--- config.mk ---
export PLATFORM = ihp-sg13g2
export DESIGN_NAME = spram_stream_reader_flat
export DESIGN_NICKNAME = d
export VERILOG_FILES = /design/src/rtl/spram_stream_reader_pkg.sv /design/src/rtl/spram_stream_reader_if.sv /design/src/rtl/spram_rd_buf.sv /design/src/rtl/spram_stream_reader.sv /design/src/flat_wrapper.sv
export SDC_FILE = /design/constraint.sdc
export NUM_CORES = 1
export LEC_CHECK = 0
export ABC_CLOCK_PERIOD_IN_PS = 3900
export BUFFER_PORTS_ARGS = -buffer_cell sg13g2_buf_2
export CORE_AREA = 20 20 121 124
export CTS_CLUSTER_DIAMETER = 30
export DETAILED_ROUTE_END_ITERATION = 10
export DIE_AREA = 0 0 141 144
export PLACE_DENSITY_LB_ADDON = 0.08
export SETUP_SLACK_MARGIN = 0.05
export SLEW_MARGIN = 20
export SYNTH_ARGS = -nofsm -noshare
export SYNTH_HDL_FRONTEND = slang
export SYNTH_SLANG_ARGS = --single-unit
--- constraint.sdc ---
create_clock -name clk -period 3.9 [get_ports clk]
set_input_delay 0.78 -clock clk [delete_from_list [all_inputs] [get_ports clk]]
set_output_delay 0.78 -clock clk [all_outputs]
set_load 0.01 [all_outputs]
--- src/rtl/spram_stream_reader_pkg.sv ---
// Shared types and constants for the single-port RAM stream reader.
package spram_stream_pkg;

    typedef enum logic [1:0] {
        RD_IDLE,
        RD_RUN,
        RD_DRAIN
    } rd_state_e;

    localparam int RD_LATENCY   = 1;
    localparam int RD_BUF_DEPTH = 2;

endpackage

--- src/rtl/spram_stream_reader_if.sv ---
// Command, RAM-read and output-stream signals of the stream reader.
// Defining SPRAM_RD_LAST_EN adds the out_last stream signal.
interface spram_stream_reader_if #(
    parameter int DATA_WIDTH = 8,
    parameter int DEPTH      = 16,
    parameter int ADDR_WIDTH = $clog2(DEPTH),
    parameter int LEN_WIDTH  = $clog2(DEPTH + 1)
);
    logic                  cmd_valid;
    logic                  cmd_ready;
    logic [ADDR_WIDTH-1:0] cmd_base;
    logic [LEN_WIDTH-1:0]  cmd_len;
    logic                  mem_req;
    logic                  mem_gnt;
    logic [ADDR_WIDTH-1:0] mem_addr;
    logic [DATA_WIDTH-1:0] mem_rdata;
    logic                  out_valid;
    logic                  out_ready;
    logic [DATA_WIDTH-1:0] out_data;
    logic                  done;
`ifdef SPRAM_RD_LAST_EN
    logic                  out_last;
`endif

    modport master (
        input  cmd_valid, cmd_base, cmd_len, mem_gnt, mem_rdata, out_ready,
        output cmd_ready, mem_req, mem_addr, out_valid, out_data, done
`ifdef SPRAM_RD_LAST_EN
        , output out_last
`endif
    );

    modport slave (
        output cmd_valid, cmd_base, cmd_len, mem_gnt, mem_rdata, out_ready,
        input  cmd_ready, mem_req, mem_addr, out_valid, out_data, done
`ifdef SPRAM_RD_LAST_EN
        , input out_last
`endif
    );
endinterface

--- src/rtl/spram_rd_buf.sv ---
// Two-entry registered FIFO absorbing the RAM read latency; head drives the stream directly.
module spram_rd_buf #(
    parameter int WIDTH = 8
) (
    input  logic             clk,
    input  logic             rst_n,
    input  logic             push,
    input  logic [WIDTH-1:0] din,
    input  logic             pop,
    output logic [1:0]       count,
    output logic [WIDTH-1:0] head
);
    logic [WIDTH-1:0] head_q, head_d, tail_q, tail_d;
    logic [1:0]       count_q, count_d;

    always_comb begin
        head_d  = head_q;
        tail_d  = tail_q;
        count_d = count_q;
        if (push && pop) begin
            if (count_q == 2'd2) begin
                head_d = tail_q;
                tail_d = din;
            end else begin
                head_d = din;
            end
        end else if (pop) begin
            head_d  = tail_q;
            count_d = count_q - 2'd1;
        end else if (push) begin
            if (count_q == 2'd0) head_d = din;
            else                 tail_d = din;
            count_d = count_q + 2'd1;
        end
    end

    // NOTE: the entries are plain flops, not a RAM, so they are reset; out_data must read 0 out of reset.
    always_ff @(posedge clk or negedge rst_n) begin
        if (!rst_n) begin
            head_q  <= '0;
            tail_q  <= '0;
            count_q <= 2'd0;
        end else begin
            head_q  <= head_d;
            tail_q  <= tail_d;
            count_q <= count_d;
        end
    end

    assign count = count_q;
    assign head  = head_q;
endmodule

--- src/rtl/spram_stream_reader.sv ---
// Drains base..base+len-1 (mod DEPTH) of a single-port RAM onto a valid/ready stream.
// Defining SPRAM_RD_LAST_EN adds out_last, marking the final beat of each job.
module spram_stream_reader
    import spram_stream_pkg::*;
#(
    parameter int DATA_WIDTH = 8,
    parameter int DEPTH      = 16,
    parameter int ADDR_WIDTH = $clog2(DEPTH),
    parameter int LEN_WIDTH  = $clog2(DEPTH + 1)
) (
    input  logic                  clk,
    input  logic                  rst_n,
    spram_stream_reader_if.master bus
);
`ifdef SPRAM_RD_LAST_EN
    localparam int BUF_WIDTH = DATA_WIDTH + 1;
`else
    localparam int BUF_WIDTH = DATA_WIDTH;
`endif

    rd_state_e             state_q, state_d;
    logic [ADDR_WIDTH-1:0] addr_q, addr_d;
    logic [LEN_WIDTH-1:0]  len_q, len_d, issued_q, issued_d;
    logic [LEN_WIDTH-1:0]  issued_inc, cmd_len_clamped;
    logic                  inflight_q, inflight_d, done_q, done_d;
    logic [1:0]            buf_count;
    logic [2:0]            occupancy;
    logic [BUF_WIDTH-1:0]  buf_din, buf_head;
    logic                  out_valid, pop, req, issue, cmd_fire, final_beat;

    assign out_valid  = (buf_count != 2'd0);
    assign pop        = out_valid && bus.out_ready;
    assign occupancy  = 3'(buf_count) + (inflight_q ? 3'(RD_LATENCY) : 3'd0);
    // A pop this cycle frees a slot, so a full buffer can still issue without a bubble.
    assign req        = (state_q == RD_RUN) && (issued_q < len_q)
                        && ((occupancy < 3'(RD_BUF_DEPTH)) || pop);
    assign issue      = req && bus.mem_gnt;
    assign issued_inc = issued_q + LEN_WIDTH'(1);
    assign cmd_fire   = bus.cmd_valid && bus.cmd_ready;
    assign final_beat = (state_q == RD_DRAIN) && pop && (buf_count == 2'd1) && !inflight_q;
    assign cmd_len_clamped = (bus.cmd_len > LEN_WIDTH'(DEPTH)) ? LEN_WIDTH'(DEPTH) : bus.cmd_len;

    // NOTE: every signal gets a default first so no path through the case infers a latch.
    always_comb begin
        state_d    = state_q;
        addr_d     = addr_q;
        len_d      = len_q;
        issued_d   = issued_q;
        inflight_d = issue;
        done_d     = 1'b0;
        case (state_q)
            RD_IDLE: begin
                if (cmd_fire) begin
                    if (cmd_len_clamped == '0) begin
                        done_d = 1'b1;
                    end else begin
                        state_d  = RD_RUN;
                        addr_d   = bus.cmd_base;
                        len_d    = cmd_len_clamped;
                        issued_d = '0;
                    end
                end
            end
            RD_RUN: begin
                if (issue) begin
                    issued_d = issued_inc;
                    addr_d   = (addr_q == ADDR_WIDTH'(DEPTH - 1)) ? '0 : addr_q + ADDR_WIDTH'(1);
                    if (issued_inc == len_q) state_d = RD_DRAIN;
                end
            end
            RD_DRAIN: begin
                if (final_beat) begin
                    state_d = RD_IDLE;
                    done_d  = 1'b1;
                end
            end
            default: state_d = RD_IDLE;
        endcase
    end

    // NOTE: non-blocking assignments so every flop samples pre-edge values regardless of block order.
    always_ff @(posedge clk or negedge rst_n) begin
        if (!rst_n) begin
            state_q    <= RD_IDLE;
            addr_q     <= '0;
            len_q      <= '0;
            issued_q   <= '0;
            inflight_q <= 1'b0;
            done_q     <= 1'b0;
        end else begin
            state_q    <= state_d;
            addr_q     <= addr_d;
            len_q      <= len_d;
            issued_q   <= issued_d;
            inflight_q <= inflight_d;
            done_q     <= done_d;
        end
    end

`ifdef SPRAM_RD_LAST_EN
    logic last_inflight_q, last_inflight_d;
    assign last_inflight_d = issue && (issued_inc == len_q);
    always_ff @(posedge clk or negedge rst_n) begin
        if (!rst_n) last_inflight_q <= 1'b0;
        else        last_inflight_q <= last_inflight_d;
    end
    assign buf_din      = {last_inflight_q, bus.mem_rdata};
    assign bus.out_last = buf_head[DATA_WIDTH];
`else
    assign buf_din = bus.mem_rdata;
`endif

    spram_rd_buf #(.WIDTH(BUF_WIDTH)) u_buf (
        .clk   (clk),
        .rst_n (rst_n),
        .push  (inflight_q),
        .din   (buf_din),
        .pop   (pop),
        .count (buf_count),
        .head  (buf_head)
    );

    assign bus.cmd_ready = rst_n && (state_q == RD_IDLE);
    assign bus.mem_req   = req;
    assign bus.mem_addr  = addr_q;
    assign bus.out_valid = out_valid;
    assign bus.out_data  = buf_head[DATA_WIDTH-1:0];
    assign bus.done      = done_q;
endmodule

--- src/flat_wrapper.sv ---
// flat-port wrapper written by rule: the top's interface ports become plain ports
module spram_stream_reader_flat import spram_stream_pkg::*;
#(
    parameter int DATA_WIDTH = 8,
    parameter int DEPTH      = 16,
    parameter int ADDR_WIDTH = $clog2(DEPTH),
    parameter int LEN_WIDTH  = $clog2(DEPTH + 1)
)
  (clk, rst_n, bus_cmd_valid, bus_cmd_base, bus_cmd_len, bus_mem_gnt, bus_mem_rdata, bus_out_ready, bus_cmd_ready, bus_mem_req, bus_mem_addr, bus_out_valid, bus_out_data, bus_done);
  spram_stream_reader_if #(.DATA_WIDTH(DATA_WIDTH), .DEPTH(DEPTH), .ADDR_WIDTH(ADDR_WIDTH), .LEN_WIDTH(LEN_WIDTH)) bus_i ();
  input  logic clk;
  input  logic rst_n;
  input wire logic [$bits(bus_i.cmd_valid)-1:0] bus_cmd_valid;
  input wire logic [$bits(bus_i.cmd_base)-1:0] bus_cmd_base;
  input wire logic [$bits(bus_i.cmd_len)-1:0] bus_cmd_len;
  input wire logic [$bits(bus_i.mem_gnt)-1:0] bus_mem_gnt;
  input wire logic [$bits(bus_i.mem_rdata)-1:0] bus_mem_rdata;
  input wire logic [$bits(bus_i.out_ready)-1:0] bus_out_ready;
  output wire logic [$bits(bus_i.cmd_ready)-1:0] bus_cmd_ready;
  output wire logic [$bits(bus_i.mem_req)-1:0] bus_mem_req;
  output wire logic [$bits(bus_i.mem_addr)-1:0] bus_mem_addr;
  output wire logic [$bits(bus_i.out_valid)-1:0] bus_out_valid;
  output wire logic [$bits(bus_i.out_data)-1:0] bus_out_data;
  output wire logic [$bits(bus_i.done)-1:0] bus_done;
  assign bus_i.cmd_valid = bus_cmd_valid;
  assign bus_i.cmd_base = bus_cmd_base;
  assign bus_i.cmd_len = bus_cmd_len;
  assign bus_i.mem_gnt = bus_mem_gnt;
  assign bus_i.mem_rdata = bus_mem_rdata;
  assign bus_i.out_ready = bus_out_ready;
  assign bus_cmd_ready = bus_i.cmd_ready;
  assign bus_mem_req = bus_i.mem_req;
  assign bus_mem_addr = bus_i.mem_addr;
  assign bus_out_valid = bus_i.out_valid;
  assign bus_out_data = bus_i.out_data;
  assign bus_done = bus_i.done;
  spram_stream_reader #(.DATA_WIDTH(DATA_WIDTH), .DEPTH(DEPTH), .ADDR_WIDTH(ADDR_WIDTH), .LEN_WIDTH(LEN_WIDTH)) u_core (.clk(clk), .rst_n(rst_n), .bus(bus_i));
endmodule
-- Word level (Yosys, flattened, before mapping)
Index checks and enable logic that the tools add are counted.
- add/sub/neg operators: 5
- $lt $le $gt $ge: 3
- eq/ne operators: 14
- multiplexer cells: 33
- bitwise operators: 2
- reduce and logical (&&, ||, !) cells: 27
- operator list (operator ; count):
    2-to-1 mux 8 bit ; 10
    2-to-1 mux 5 bit ; 4
    2-to-1 mux 4 bit ; 4
    2-to-1 mux 2 bit ; 7
    logical AND 1 bit ; 10
    case mux 5 bit (2 select lines) ; 1
    != test 2 x 1 -> 1 bit (second input constant) ; 4
    != test 2 bit (second input constant) ; 4
    case mux 4 bit (2 select lines) ; 1
    AND reduction 4 bit ; 2
    nonzero test 2 bit ; 4
    case mux 2 bit (3 select lines) ; 1
    nonzero test 3 bit ; 2
    adder 5 x 1 -> 5 bit (second input constant) ; 1
    == test 5 bit ; 1
    > comparator 5 bit (second input constant) ; 1
    zero test 5 bit ; 1
    < comparator 5 bit ; 1
    AND reduction 5 bit ; 1
    adder 4 x 1 -> 4 bit (second input constant) ; 1
    == test 2 x 1 -> 1 bit (second input constant) ; 2
    == test 2 bit (second input constant) ; 2
    == test 4 bit (second input constant) ; 1
    zero test 2 bit ; 2
    11 further kinds ; 16
- register bits: 36
- output and inout port bits: 16
- word-level logic and storage cells: 93

-- Logic depth before layout (Yosys ltp)
Gate-level depths: netlist of the first run.
- word-level depth: 8
- gate-level depth with buffers: 8
- mapped depth without buffers: 6

-- Hierarchy
Synthesis of the first run repeated with hierarchy kept, for this count alone.
- cells, all modules: 234
- area total of the unflattened synthesis: 3895.4 um2
- by module, submodules not included (module ; instances ; cells each ; area each (um2)):
    spram_stream_reader ; 1 ; 132 ; 2023.0
    spram_rd_buf ; 1 ; 102 ; 1872.4

-- Least setup slack after synthesis of the first run
No wires, ideal clock.
- kind: input to output
- from: in bus_out_ready
- to: out bus_mem_req
- data arrival time: 1.142 ns
- data required time: 3.120 ns
- setup slack: 1.978 ns
- stages: 3
- buffers on the path: 0
- cell sequence: inv_1 > a221oi_1 > nor2b_1
- word-level cells in the longest chain between the ends: 3
- ends and longest elaborated chain (element ; line ; source):
    from (decl) ; flat_wrapper.sv:18 ; input wire logic [$bits(bus_i.out_ready)-1:0] bus_out_ready;
    logical AND 1 bit ; spram_stream_reader.sv:32 ; assign pop = out_valid && bus.out_ready;
    logical OR 1 bit ; spram_stream_reader.sv:36 ; && ((occupancy < 3'(RD_BUF_DEPTH)) || pop);
    logical AND 1 bit ; spram_stream_reader.sv:36 ;
    to (decl) ; flat_wrapper.sv:20 ; output wire logic [$bits(bus_i.mem_req)-1:0] bus_mem_req;
No other way between the ends.

-- Final worst setup path of the first run
Same ends and word-level chain as after synthesis.

==> summary.txt, run 1 <==
Vias/cell - 6.098
Final setup viols - 0
Post-DP HPWL - 5111 um
Final min period - 2.183 ns
Synth Register Bits - 36
Fin. max-slew vios - 0
Net total in the final layout - 264
Layout filler cell count - 645
WL/cell - 26.74 um
Die Y - 144 um
Max-fanout violation count - 0
Final hold slack - 0.3038 ns
Drt drc - 0
Well Taps - 0
Design Area, Final - 3908 um^2
Most common cell after layout, fill and taps aside - buf_2
Slew @ Worst Pin - 0.4843 ns
Req. time, crit path - 3.12 ns
Setup TNS Final - 0 ns
Outcome - finished, final reports clean
Synthesized area - 3447 um^2
Largest net degree at the start of global routing - 9
Maximum clock path buffer count - 2
Worst Clk Skew - 0.009409 ns
Setup bufs post-CTS - 0
Leakage - 390.3 nW
Fmax achieved - 0.4581 GHz
Gate Count Post-Synth - 191
Hold Vio Cnt, Final - 0
Global-route wire length before repair - 10470 um
Die ar. - 20300 um^2
Core area - 9907 um^2
Total GRT Usage - 4.596%
Count of input and output buffers - 37
Vias in the first global route - 1629
CP max FO - 5
Worst VDD drop - 2.685 mV
Initial antenna violation count - 0
Synthesis-to-finish area growth - 13.37%
Starting Density - 34.80%
Sequential-to-total area share from yosys stat - 51.16%
Row count - 26
TritonCTS clock tree - done
Post-CTS Hold Fix Bufs - 0
Commonest cells after routing, fill and taps aside - buf_2, dfrbpq_1, mux2_1, inv_1, nand2_1
DR pass1 iterations - 4
Worst hold path type - flip-flop to flip-flop
Relative slew margins - 80.69%
# resized after CTS - 0
Total CTS buffers - 9
Pwr Density - 371.9 nW/um^2
CP arrival - 1.40 ns
GRT overflow - 0
CP endpoint kind - primary output
Gpl congestion - 0.4946
Antenna viol nets, final - 0
Share of layout cells above drive strength 1 - 20.08%
Initial DRC count - 43
Routed WL - 6524 um
I/O pin cnt - 38
Worst Setup Path Type - primary input to primary output
Depth of the CTS H-tree - 3
Dpl ws - 1.702 ns
Root buf cell - buf_4
Area post-placement - 3756 um^2
RSZ-0062 raised after global routing - false
Final Cycle Share - 55.97%
Diodes inserted - 0
Clock Latency Late Sink - 0.23 ns
Setup WS post-layout - 1.717 ns
Clock Pin Slew Worst Setup and Hold Paths - 0.04 ns
Net Count, Synth - 213
Count of cell types in the netlist - 28
Synth warn - 1
Mapped Avg Cell Area - 18.05 um^2
Via count - 1488
Die X - 141 um
Max_cap viols - 0
CTS sink cnt - 36
Type of origin of the critical path - primary input
-- Yosys cell counts, drive strengths merged --
library cell  number  share of area (%)
xnor2              3                1.3
nor2b              6                1.7
inv               17                2.7
or2                1               0.26
nand4              1               0.32
o21ai             14                3.7
nor3               7                1.8
nand3b             1               0.37
nand2b             8                2.1
nand2             17                3.6
a22oi              5                1.6
dfrbpq            36                 51
a21o               6                2.2
a21oi             11                2.9
nor2               5                1.1
nand3              8                2.1
and3               2               0.74
mux2              27                 14
and2               2               0.53
a221oi             4                1.7
buf                7                2.9
nor4               2               0.63
xor2               1               0.42
-- power breakdown --
| part | total [mW] | internal, mW | switching [mW] |
|---|---|---|---|
| sequential | 0.812 | 0.726 | 0.0863 |
| combinational | 0.465 | 0.240 | 0.224 |
| clock | 0.176 | 0.0876 | 0.0885 |
-- through the flow --
step                power, mW  cells  utilization, %
floorplan               1.154    191               -
global placement        1.272    231           37.91
detailed placement      1.289    231           37.91
CTS                     1.472    244           39.45
global route            1.544    244           39.45
finish                  1.454    244           39.45
-- cell families (layout without fill, tap and decap cells) --
logic type	Yosys count	count (layout)	share of synthesized area [%]
compound gates	40	40	12.05
xor+xnor	4	4	1.684
buf+inv	24	77	5.579
flops	36	36	51.16
mux	27	27	14.32
simple gates	60	60	15.21
-- worst max-delay path, cell delays in order --
cell and delay (ns):
buf_2 0.08, inv_1 0.07, a221oi_1 0.21, nor2b_1 0.16
buf_2 0.11
-- cell type report --
class / instances / area, um^2 / share of cell area, %
timing repair buffer: 47 / 408.2 / 10.45
sequential: 36 / 1764 / 45.13
clock inverter: 4 / 21.77 / 0.5571
inverter: 17 / 92.53 / 2.368
multi-input combinational: 131 / 1491 / 38.16
clock buffer: 9 / 130.6 / 3.343
-- registers in the layout, indices dropped and copies added, names as in the netlist --
name                 count
u_core.u_buf.count       2
u_core.u_buf.tail_q      8
u_core.len_q             5
u_core.bus.mem_addr      4
u_core.issued_q          5
u_core.u_buf.head        8
u_core.bus.done          1
u_core.inflight_q        1
u_core.state_q           2
-- metal layers --
| metal | GRT usage, % | vias to the layer above | routed length, um |
|---|---|---|---|
| Metal1 | - | 799 | - |
| Metal2 | 10.77 | 679 | 3346 |
| Metal3 | 7.893 | 10 | 3140 |
| Metal4 | 0 | 0 | 38 |
| Metal5 | 0 | - | 0 |
-- path summary, 6_finish.rpt --
check | startpoint | to | slack, ns | cells past startpoint
max in group asynchronous | rst_n | u_core.u_buf.tail_q[6] | 2.46 | 4
setup / recovery | bus_out_ready | bus_mem_req | 1.72 | 5
setup reg to reg | u_core.state_q[0] | u_core.bus.mem_addr[0] | 2.25 | 8
hold / removal | u_core.bus.mem_addr[2] | u_core.bus.mem_addr[2] | 0.30 | 2
hold reg to reg | u_core.bus.mem_addr[2] | u_core.bus.mem_addr[2] | 0.30 | 2
min in group asynchronous | rst_n | u_core.state_q[0] | 0.96 | 2
No activity file was read; power rests on OpenSTA's default activity.
==> inputs of run 2 (changes only) <==
--- a/config.mk
+++ b/config.mk
@@ -5,7 +5,8 @@
 export SDC_FILE = /design/constraint.sdc
 export NUM_CORES = 1
 export LEC_CHECK = 0
-export ABC_CLOCK_PERIOD_IN_PS = 3900
+export ABC_AREA = 1
+export ABC_CLOCK_PERIOD_IN_PS = 2250
 export BUFFER_PORTS_ARGS = -buffer_cell sg13g2_buf_2
 export CORE_AREA = 20 20 121 124
 export CTS_CLUSTER_DIAMETER = 30
==> constraint.sdc (replaced) <==
create_clock -name clk -period 2.25 [get_ports clk]
set_input_delay 0.45 -clock clk [delete_from_list [all_inputs] [get_ports clk]]
set_output_delay 0.45 -clock clk [all_outputs]
set_load 0.01 [all_outputs]
==> run 2 against run 1 <==
Effect of this change: hold slack lost 0.016 ns; critical path depth grew 6; sequential share of layout area shrank 1.2 points; sequential power grew 69%; worst setup slack lost 1.1 ns; via count grew 9.8%; clock power grew 71%.
==> summary.txt, run 2 <==
Worst reg2reg startpoint - u_core.state_q[0]
Gpl congestion - 0.4892 (-1.1%)
Gate Count Post-Synth - 236 (+24%)
Relative slew margins - 80.12% (-0.56 points)
Commonest cells after routing, fill and taps aside - nand2_1, buf_2, dfrbpq_1, o21ai_1, nor2_1
Synthesized area - 3476 um^2 (+0.84%)
Synth warn - 1 (unchanged)
Maximum clock path buffer count - 2 (unchanged)
Area post-placement - 3859 um^2 (+2.8%)
Starting Density - 35.09% (+0.29 points)
Register area - 1764 um^2 (unchanged)
Worst R2R End - u_core.issued_q[1]
Root buf cell - buf_4
Hold Vio Cnt, Final - 0 (unchanged)
Outcome - finished, final reports clean
Worst VDD drop - 5.329 mV (+98%)
CP max FO - 6 (+1)
Leakage - 376.7 nW (-3.5%)
Setup TNS Final - 0 ns (unchanged)
Req. time, crit path - 2.36 ns (-0.76 ns)
Initial antenna violation count - 0 (unchanged)
Total GRT Usage - 4.916% (+0.32 points)
DR pass1 iterations - 4 (unchanged)
TritonCTS clock tree - done
Worst Clk Skew - 0.006192 ns (-0.003217 ns)
Sequential-to-total area share from yosys stat - 50.73% (-0.43 points)
Setup bufs post-CTS - 0 (unchanged)
CP arrival - 1.69 ns (+0.29 ns)
Well Taps - 0 (unchanged)
Area of the multi-input gates - 1540 um^2 (+3.3%)
Worst hold path type - flip-flop to flip-flop
Depth of the CTS H-tree - 3 (unchanged)
Global-route wire length before repair - 10880 um (+3.9%)
Antenna viol nets, final - 0 (unchanged)
Post-route insts no fill - 295 (+21%)
Via count - 1634 (+9.8%)
Max_cap viols - 0 (unchanged)
Clock Pin Slew Worst Setup and Hold Paths - 0.04 ns (about the same)
Core area - 9907 um^2 (unchanged)
Hold Path End - u_core.u_buf.head[1]
Die Y - 144 um (unchanged)
Final hold slack - 0.2881 ns (-0.01572 ns)
Top cell type's share of synthesized area - 50.73% (-0.43 points)
RSZ-0062 raised after global routing - false
Post-DP HPWL - 5354 um (+4.7%)
Post-CTS Hold Fix Bufs - 0 (unchanged)
# resized after CTS - 0 (unchanged)
Pwr Density - 609.8 nW/um^2 (+64%)
Count of cell types in the netlist - 25 (-11%)
Dpl cells - 282 (+22%)
Synth area leader - dfrbpq_1
Drt drc - 0 (unchanged)
Clock Latency Late Sink - 0.23 ns (about the same)
Final min period - 1.584 ns
Count of input and output buffers - 37 (unchanged)
Flop2flop setup slack - 0.77 ns (-1.48 ns)
Design Area, Final - 4012 um^2 (+2.6%)
Ys flop type - dfrbpq_1
Final Core Density - 40.49% (+1.0 points)
Fin. max-slew vios - 0 (unchanged)
Most common cell after layout, fill and taps aside - nand2_1
Die X - 141 um (unchanged)
Dpl ws - 0.4136 ns (-1.288 ns)
Setup WS post-layout - 0.6663 ns (-1.051 ns)
Net Count, Synth - 258 (+21%)
Worst r2r path cells - 9 (+1)
Layout filler cell count - 667 (+3.4%)
Mapped Avg Cell Area - 14.73 um^2 (-18%)
Row count - 26 (unchanged)
Fmax achieved - 0.6314 GHz
Type of origin of the critical path - primary input
Initial DRC count - 58 (+35%)
CTS sink cnt - 36 (unchanged)
Top post-synthesis cells by count - nand2_1, dfrbpq_1, o21ai_1
Net total in the final layout - 315 (+19%)
Vias in the first global route - 1805 (+11%)
Synthesis-to-finish area growth - 15.40%
Share of layout cells above drive strength 1 - 17.63% (-2.5 points)
Diodes inserted - 0 (unchanged)
Vias/cell - 5.539 (-9.2%)
Pwr Total - 2.446 mW (+68%)
I/O pin cnt - 38 (unchanged)
GRT overflow - 0 (unchanged)
Cell with the most instances after synthesis - nand2_1
Hold depth - 2 (unchanged)
Slew @ Worst Pin - 0.4984 ns (+0.01413 ns)
Worst Setup Path Type - primary input to flip-flop
Largest net degree at the start of global routing - 9 (unchanged)
Max-fanout violation count - 0 (unchanged)
Routed WL - 6738 um (+3.3%)
Final Cycle Share - 70.39%
Die ar. - 20300 um^2 (unchanged)
Synth Register Bits - 36 (unchanged)
WL/cell - 22.84 um (-15%)
Area contributors post-synth - dfrbpq_1, nand2_1, o21ai_1, nand3_1, nor2_1
CP endpoint kind - flip-flop
HP Start - u_core.u_buf.head[1]
Final setup viols - 0 (unchanged)
Total CTS buffers - 9 (unchanged)
-- run 2: cell count changes after synthesis, moves of 3 or more --
cell      previous run  this run
a21o_1               6         1
a21oi_1             11         3
a221oi_1             4         0
a22oi_1              5         2
mux2_1              25         8
nand2_1             17        58
nand2b_1             8        11
nand3_1              8        23
nor2_1               5        26
nor2b_1              5         1
nor3_1               7         4
o21ai_1             14        27
-- run 2: routing by layer --
metal,vias up,track usage [%],routed length [um]
Metal2,705,11.57,3528
Metal5,-,0,0
Metal1,915,-,-
Metal3,14,8.400,3131
Metal4,0,0,78
-- run 2: area by class of cell --
| class | instances | share of cell area [%] |
|---|---|---|
| clock inverters | 4 | 0.5427 |
| multi-input cells | 174 | 38.40 |
| inverters | 21 | 2.940 |
| repair buffers | 51 | 10.90 |
| flip-flops and latches | 36 | 43.96 |
| clock buffers | 9 | 3.256 |
-- run 2: worst max path at each step --
stage / startpoint / to / slack [ns]
detailed placement: rst_n / u_core.bus.mem_addr[1] / 0.41
floorplan: rst_n / u_core.state_q[0] / 0.93
global route: rst_n / u_core.bus.mem_addr[1] / 0.47
global placement: rst_n / u_core.bus.mem_addr[1] / 0.45
CTS: rst_n / u_core.bus.mem_addr[1] / 0.66
finish: rst_n / u_core.issued_q[1] / 0.67
-- run 2: critical path: stages --
cell     delay (ns)
buf_2          0.10
inv_1          0.05
nor3_1         0.15
nand2_1        0.17
a21oi_1        0.23
nor3_1         0.09
a21oi_2        0.13
nand2_2        0.10
buf_1          0.13
nand2_1        0.05
nand2_1        0.05
-- run 2: cell families after synthesis --
family          synth area share (%)
xor+xnor                       1.253
simple gates                   29.65
flops                          50.73
mux                            4.175
compound gates                 9.236
buf+inv                        4.958
-- run 2: power breakdown --
part	total, mW	internal [mW]	switching (mW)
Sequential	1.37	1.24	0.123
Clock	0.301	0.152	0.150
Combinational	0.778	0.333	0.444
==> inputs of run 3 (changes only) <==
--- a/config.mk
+++ b/config.mk
@@ -6,7 +6,7 @@
 export NUM_CORES = 1
 export LEC_CHECK = 0
 export ABC_AREA = 1
-export ABC_CLOCK_PERIOD_IN_PS = 2250
+export ABC_CLOCK_PERIOD_IN_PS = 1400
 export BUFFER_PORTS_ARGS = -buffer_cell sg13g2_buf_2
 export CORE_AREA = 20 20 121 124
 export CTS_CLUSTER_DIAMETER = 30
==> constraint.sdc (replaced) <==
create_clock -name clk -period 1.4 [get_ports clk]
set_input_delay 0.28 -clock clk [delete_from_list [all_inputs] [get_ports clk]]
set_output_delay 0.28 -clock clk [all_outputs]
set_load 0.01 [all_outputs]
==> run 3 against run 2 <==
Effect of this change: clock skew down 0.0016 ns; sequential share of layout area down 0.73 points; global-route usage is 0.079 points higher; first-iteration DRC count down 3.4%; final cell count up 2.7%; hold slack got worse by 0.062 ns; sequential cell count unchanged; worst setup slack worse by 0.50 ns; total power increased by 64%; critical path type is now flip-flop to flip-flop; critical endpoint unchanged.
==> summary.txt, run 3 (synthesized netlist as in run 2, its figures left out) <==
Gpl congestion - 0.4861 (-0.63%)
Hold Vio Cnt, Final - 0 (unchanged)
Type of origin of the critical path - flip-flop
Flop2flop setup slack - 0.17 ns (-0.60 ns)
Final min period - 1.229 ns
Crit path buffers/inverters - 2 (-1)
Post-DP HPWL - 5435 um (+1.5%)
Maximum clock path buffer count - 2 (unchanged)
Req. time, crit path - 1.51 ns (-0.85 ns)
Hold Path End - u_core.len_q[0]
Commonest cells after routing, fill and taps aside - nand2_1, buf_2, dfrbpq_1, o21ai_1, nor2_1
Pwr Density - 978.7 nW/um^2 (+61%)
Pwr Total - 4.001 mW (+64%)
Diodes inserted - 0 (unchanged)
TritonCTS clock tree - done
Worst Setup Path Type - flip-flop to flip-flop
Initial DRC count - 56 (-3.4%)
Max_cap viols - 0 (unchanged)
Most common cell after layout, fill and taps aside - nand2_1
Row count - 26 (unchanged)
Well Taps - 0 (unchanged)
Routed WL - 6942 um (+3.0%)
Clock Latency Late Sink - 0.23 ns (about the same)
WL/cell - 22.91 um (+0.31%)
Max-fanout violation count - 0 (unchanged)
Outcome - finished, final reports clean
Total CTS buffers - 9 (unchanged)
Largest net degree at the start of global routing - 9 (unchanged)
Fin. max-slew vios - 0 (unchanged)
Die X - 141 um (unchanged)
CP max-delay cell - dfrbpq_1
Relative slew margins - 79.08% (-1.0 points)
Starting Density - 35.09% (unchanged)
Leakage - 373.9 nW (-0.74%)
Synthesis-to-finish area growth - 17.59%
CP max FO - 6 (unchanged)
Die ar. - 20300 um^2 (unchanged)
Die Y - 144 um (unchanged)
Share of layout cells above drive strength 1 - 20.13% (+2.5 points)
Combinational share of power - 32.9% (+1.1 points)
Worst VDD drop - 8.836 mV (+66%)
Drt drc - 0 (unchanged)
Switching share of power - 29.30% (about the same)
Hold depth - 3 (+1)
Sequential share of power - 54.9% (-1.0 points)
Int Pwr - 2.828 mW (+64%)
Crit path max-delay family - simple AND/OR/NAND/NOR gates
CP arrival - 1.34 ns (-0.35 ns)
Total GRT Usage - 4.995% (+0.079 points)
Final setup viols - 0 (unchanged)
I/O pin cnt - 38 (unchanged)
Worst Clk Skew - 0.004546 ns (-0.001647 ns)
Slew @ Worst Pin - 0.5245 ns (+0.02602 ns)
Fmax achieved - 0.8134 GHz
Vias/cell - 5.508 (-0.55%)
Global-route wire length before repair - 11160 um (+2.6%)
Worst r2r path cells - 9 (unchanged)
Via count - 1669 (+2.1%)
Sw Pwr - 1.172 mW (+64%)
Worst R2R End - u_core.issued_q[1]
Root buf cell - buf_4
Antenna viol nets, final - 0 (unchanged)
CP Cell Sequence - inv_2, nor2_2, o21ai_1, nor2_2, nand3_1, a21oi_2, buf_2, nand3_1, nand2_1
Setup TNS Final - 0 ns (unchanged)
Final Core Density - 41.26% (+0.77 points)
Core area - 9907 um^2 (unchanged)
Initial antenna violation count - 0 (unchanged)
Net total in the final layout - 323 (+2.5%)
RSZ-0062 raised after global routing - false
Vias in the first global route - 1795 (-0.55%)
Depth of the CTS H-tree - 3 (unchanged)
Worst hold path type - primary input to flip-flop
CP endpoint kind - flip-flop
Peak per-stage delay on the critical path - 0.24 ns (about the same)
CTS sink cnt - 36 (unchanged)
Clock Pin Slew Worst Setup and Hold Paths - 0.04 ns (about the same)
Clock share of power - 12.2% (about the same)
Count of input and output buffers - 37 (unchanged)
Final Cycle Share - 87.82%
DR pass1 iterations - 4 (unchanged)
GRT overflow - 0 (unchanged)
HP Start - bus_cmd_len[0]
Worst reg2reg startpoint - u_core.state_q[0]
[run 3: worst max-delay path by stage]
stage | from | end | slack [ns] | cells past startpoint
after floorplan | rst_n | u_core.state_q[0] | 0.25 | 10
after global placement | bus_cmd_len[1] | u_core.issued_q[1] | 0.14 | 10
after detailed placement | rst_n | u_core.len_q[2] | 0.07 | 9
after CTS | u_core.issued_q[1] | bus_mem_req | 0.12 | 8
after global routing | u_core.len_q[2] | u_core.state_q[1] | 0.06 | 11
final | u_core.state_q[0] | u_core.issued_q[1] | 0.17 | 9
[run 3: final cells by class]
| type | instances | area, um^2 |
|---|---|---|
| inverter | 21 | 119.8 |
| timing repair buffer | 59 | 504.4 |
| sequential | 36 | 1767 |
| clock inverter | 4 | 21.77 |
| clock buffer | 9 | 130.6 |
| fill | 660 | 5819 |
| multi-input combinational | 174 | 1544 |
[run 3: routing by layer]
| metal | vias up | routed length, um | track usage [%] |
|---|---|---|---|
| Metal1 | 930 | - | - |
| Metal2 | 727 | 3602 | 12.02 |
| Metal3 | 12 | 3236 | 8.138 |
| Metal4 | 0 | 103 | 0.2462 |
| Metal5 | - | 0 | 0 |
[run 3: worst min-delay path, delay by kind of cell]
kind | cells | cell delay, ns
buf+inv | 1 | 0.06
simple gates | 1 | 0.04
compound gates | 1 | 0.04
[run 3: timing repair]
action,CTS,global route
resized for setup,0,5
setup buffers,0,1
endpoints found under the setup margin,0,10
hold buffers,0,0
[run 3: power groups by stage]
stage / sequential (mW) / clock [mW] / combinational, mW
final: 2.20 / 0.488 / 1.32
after global routing: 2.24 / 0.553 / 1.50
after CTS: 2.20 / 0.508 / 1.33
after detailed placement: 2.21 / 0 / 1.33
after global placement: 2.21 / 0 / 1.32
after floorplan: 2.20 / 0 / 0.857
[run 3: through the flow]
stage | hold WS (ns) | setup slack [ns] | instance area [um^2] | std cells
after floorplan | 0.2759 | 0.2481 | 3476 | 236
after global placement | 0.2794 | 0.1439 | 3917 | 289
after detailed placement | 0.2803 | 0.07039 | 3917 | 289
after CTS | 0.2147 | 0.1213 | 4070 | 302
after global routing | 0.2125 | 0.05995 | 4088 | 303
final | 0.2264 | 0.1705 | 4088 | 303
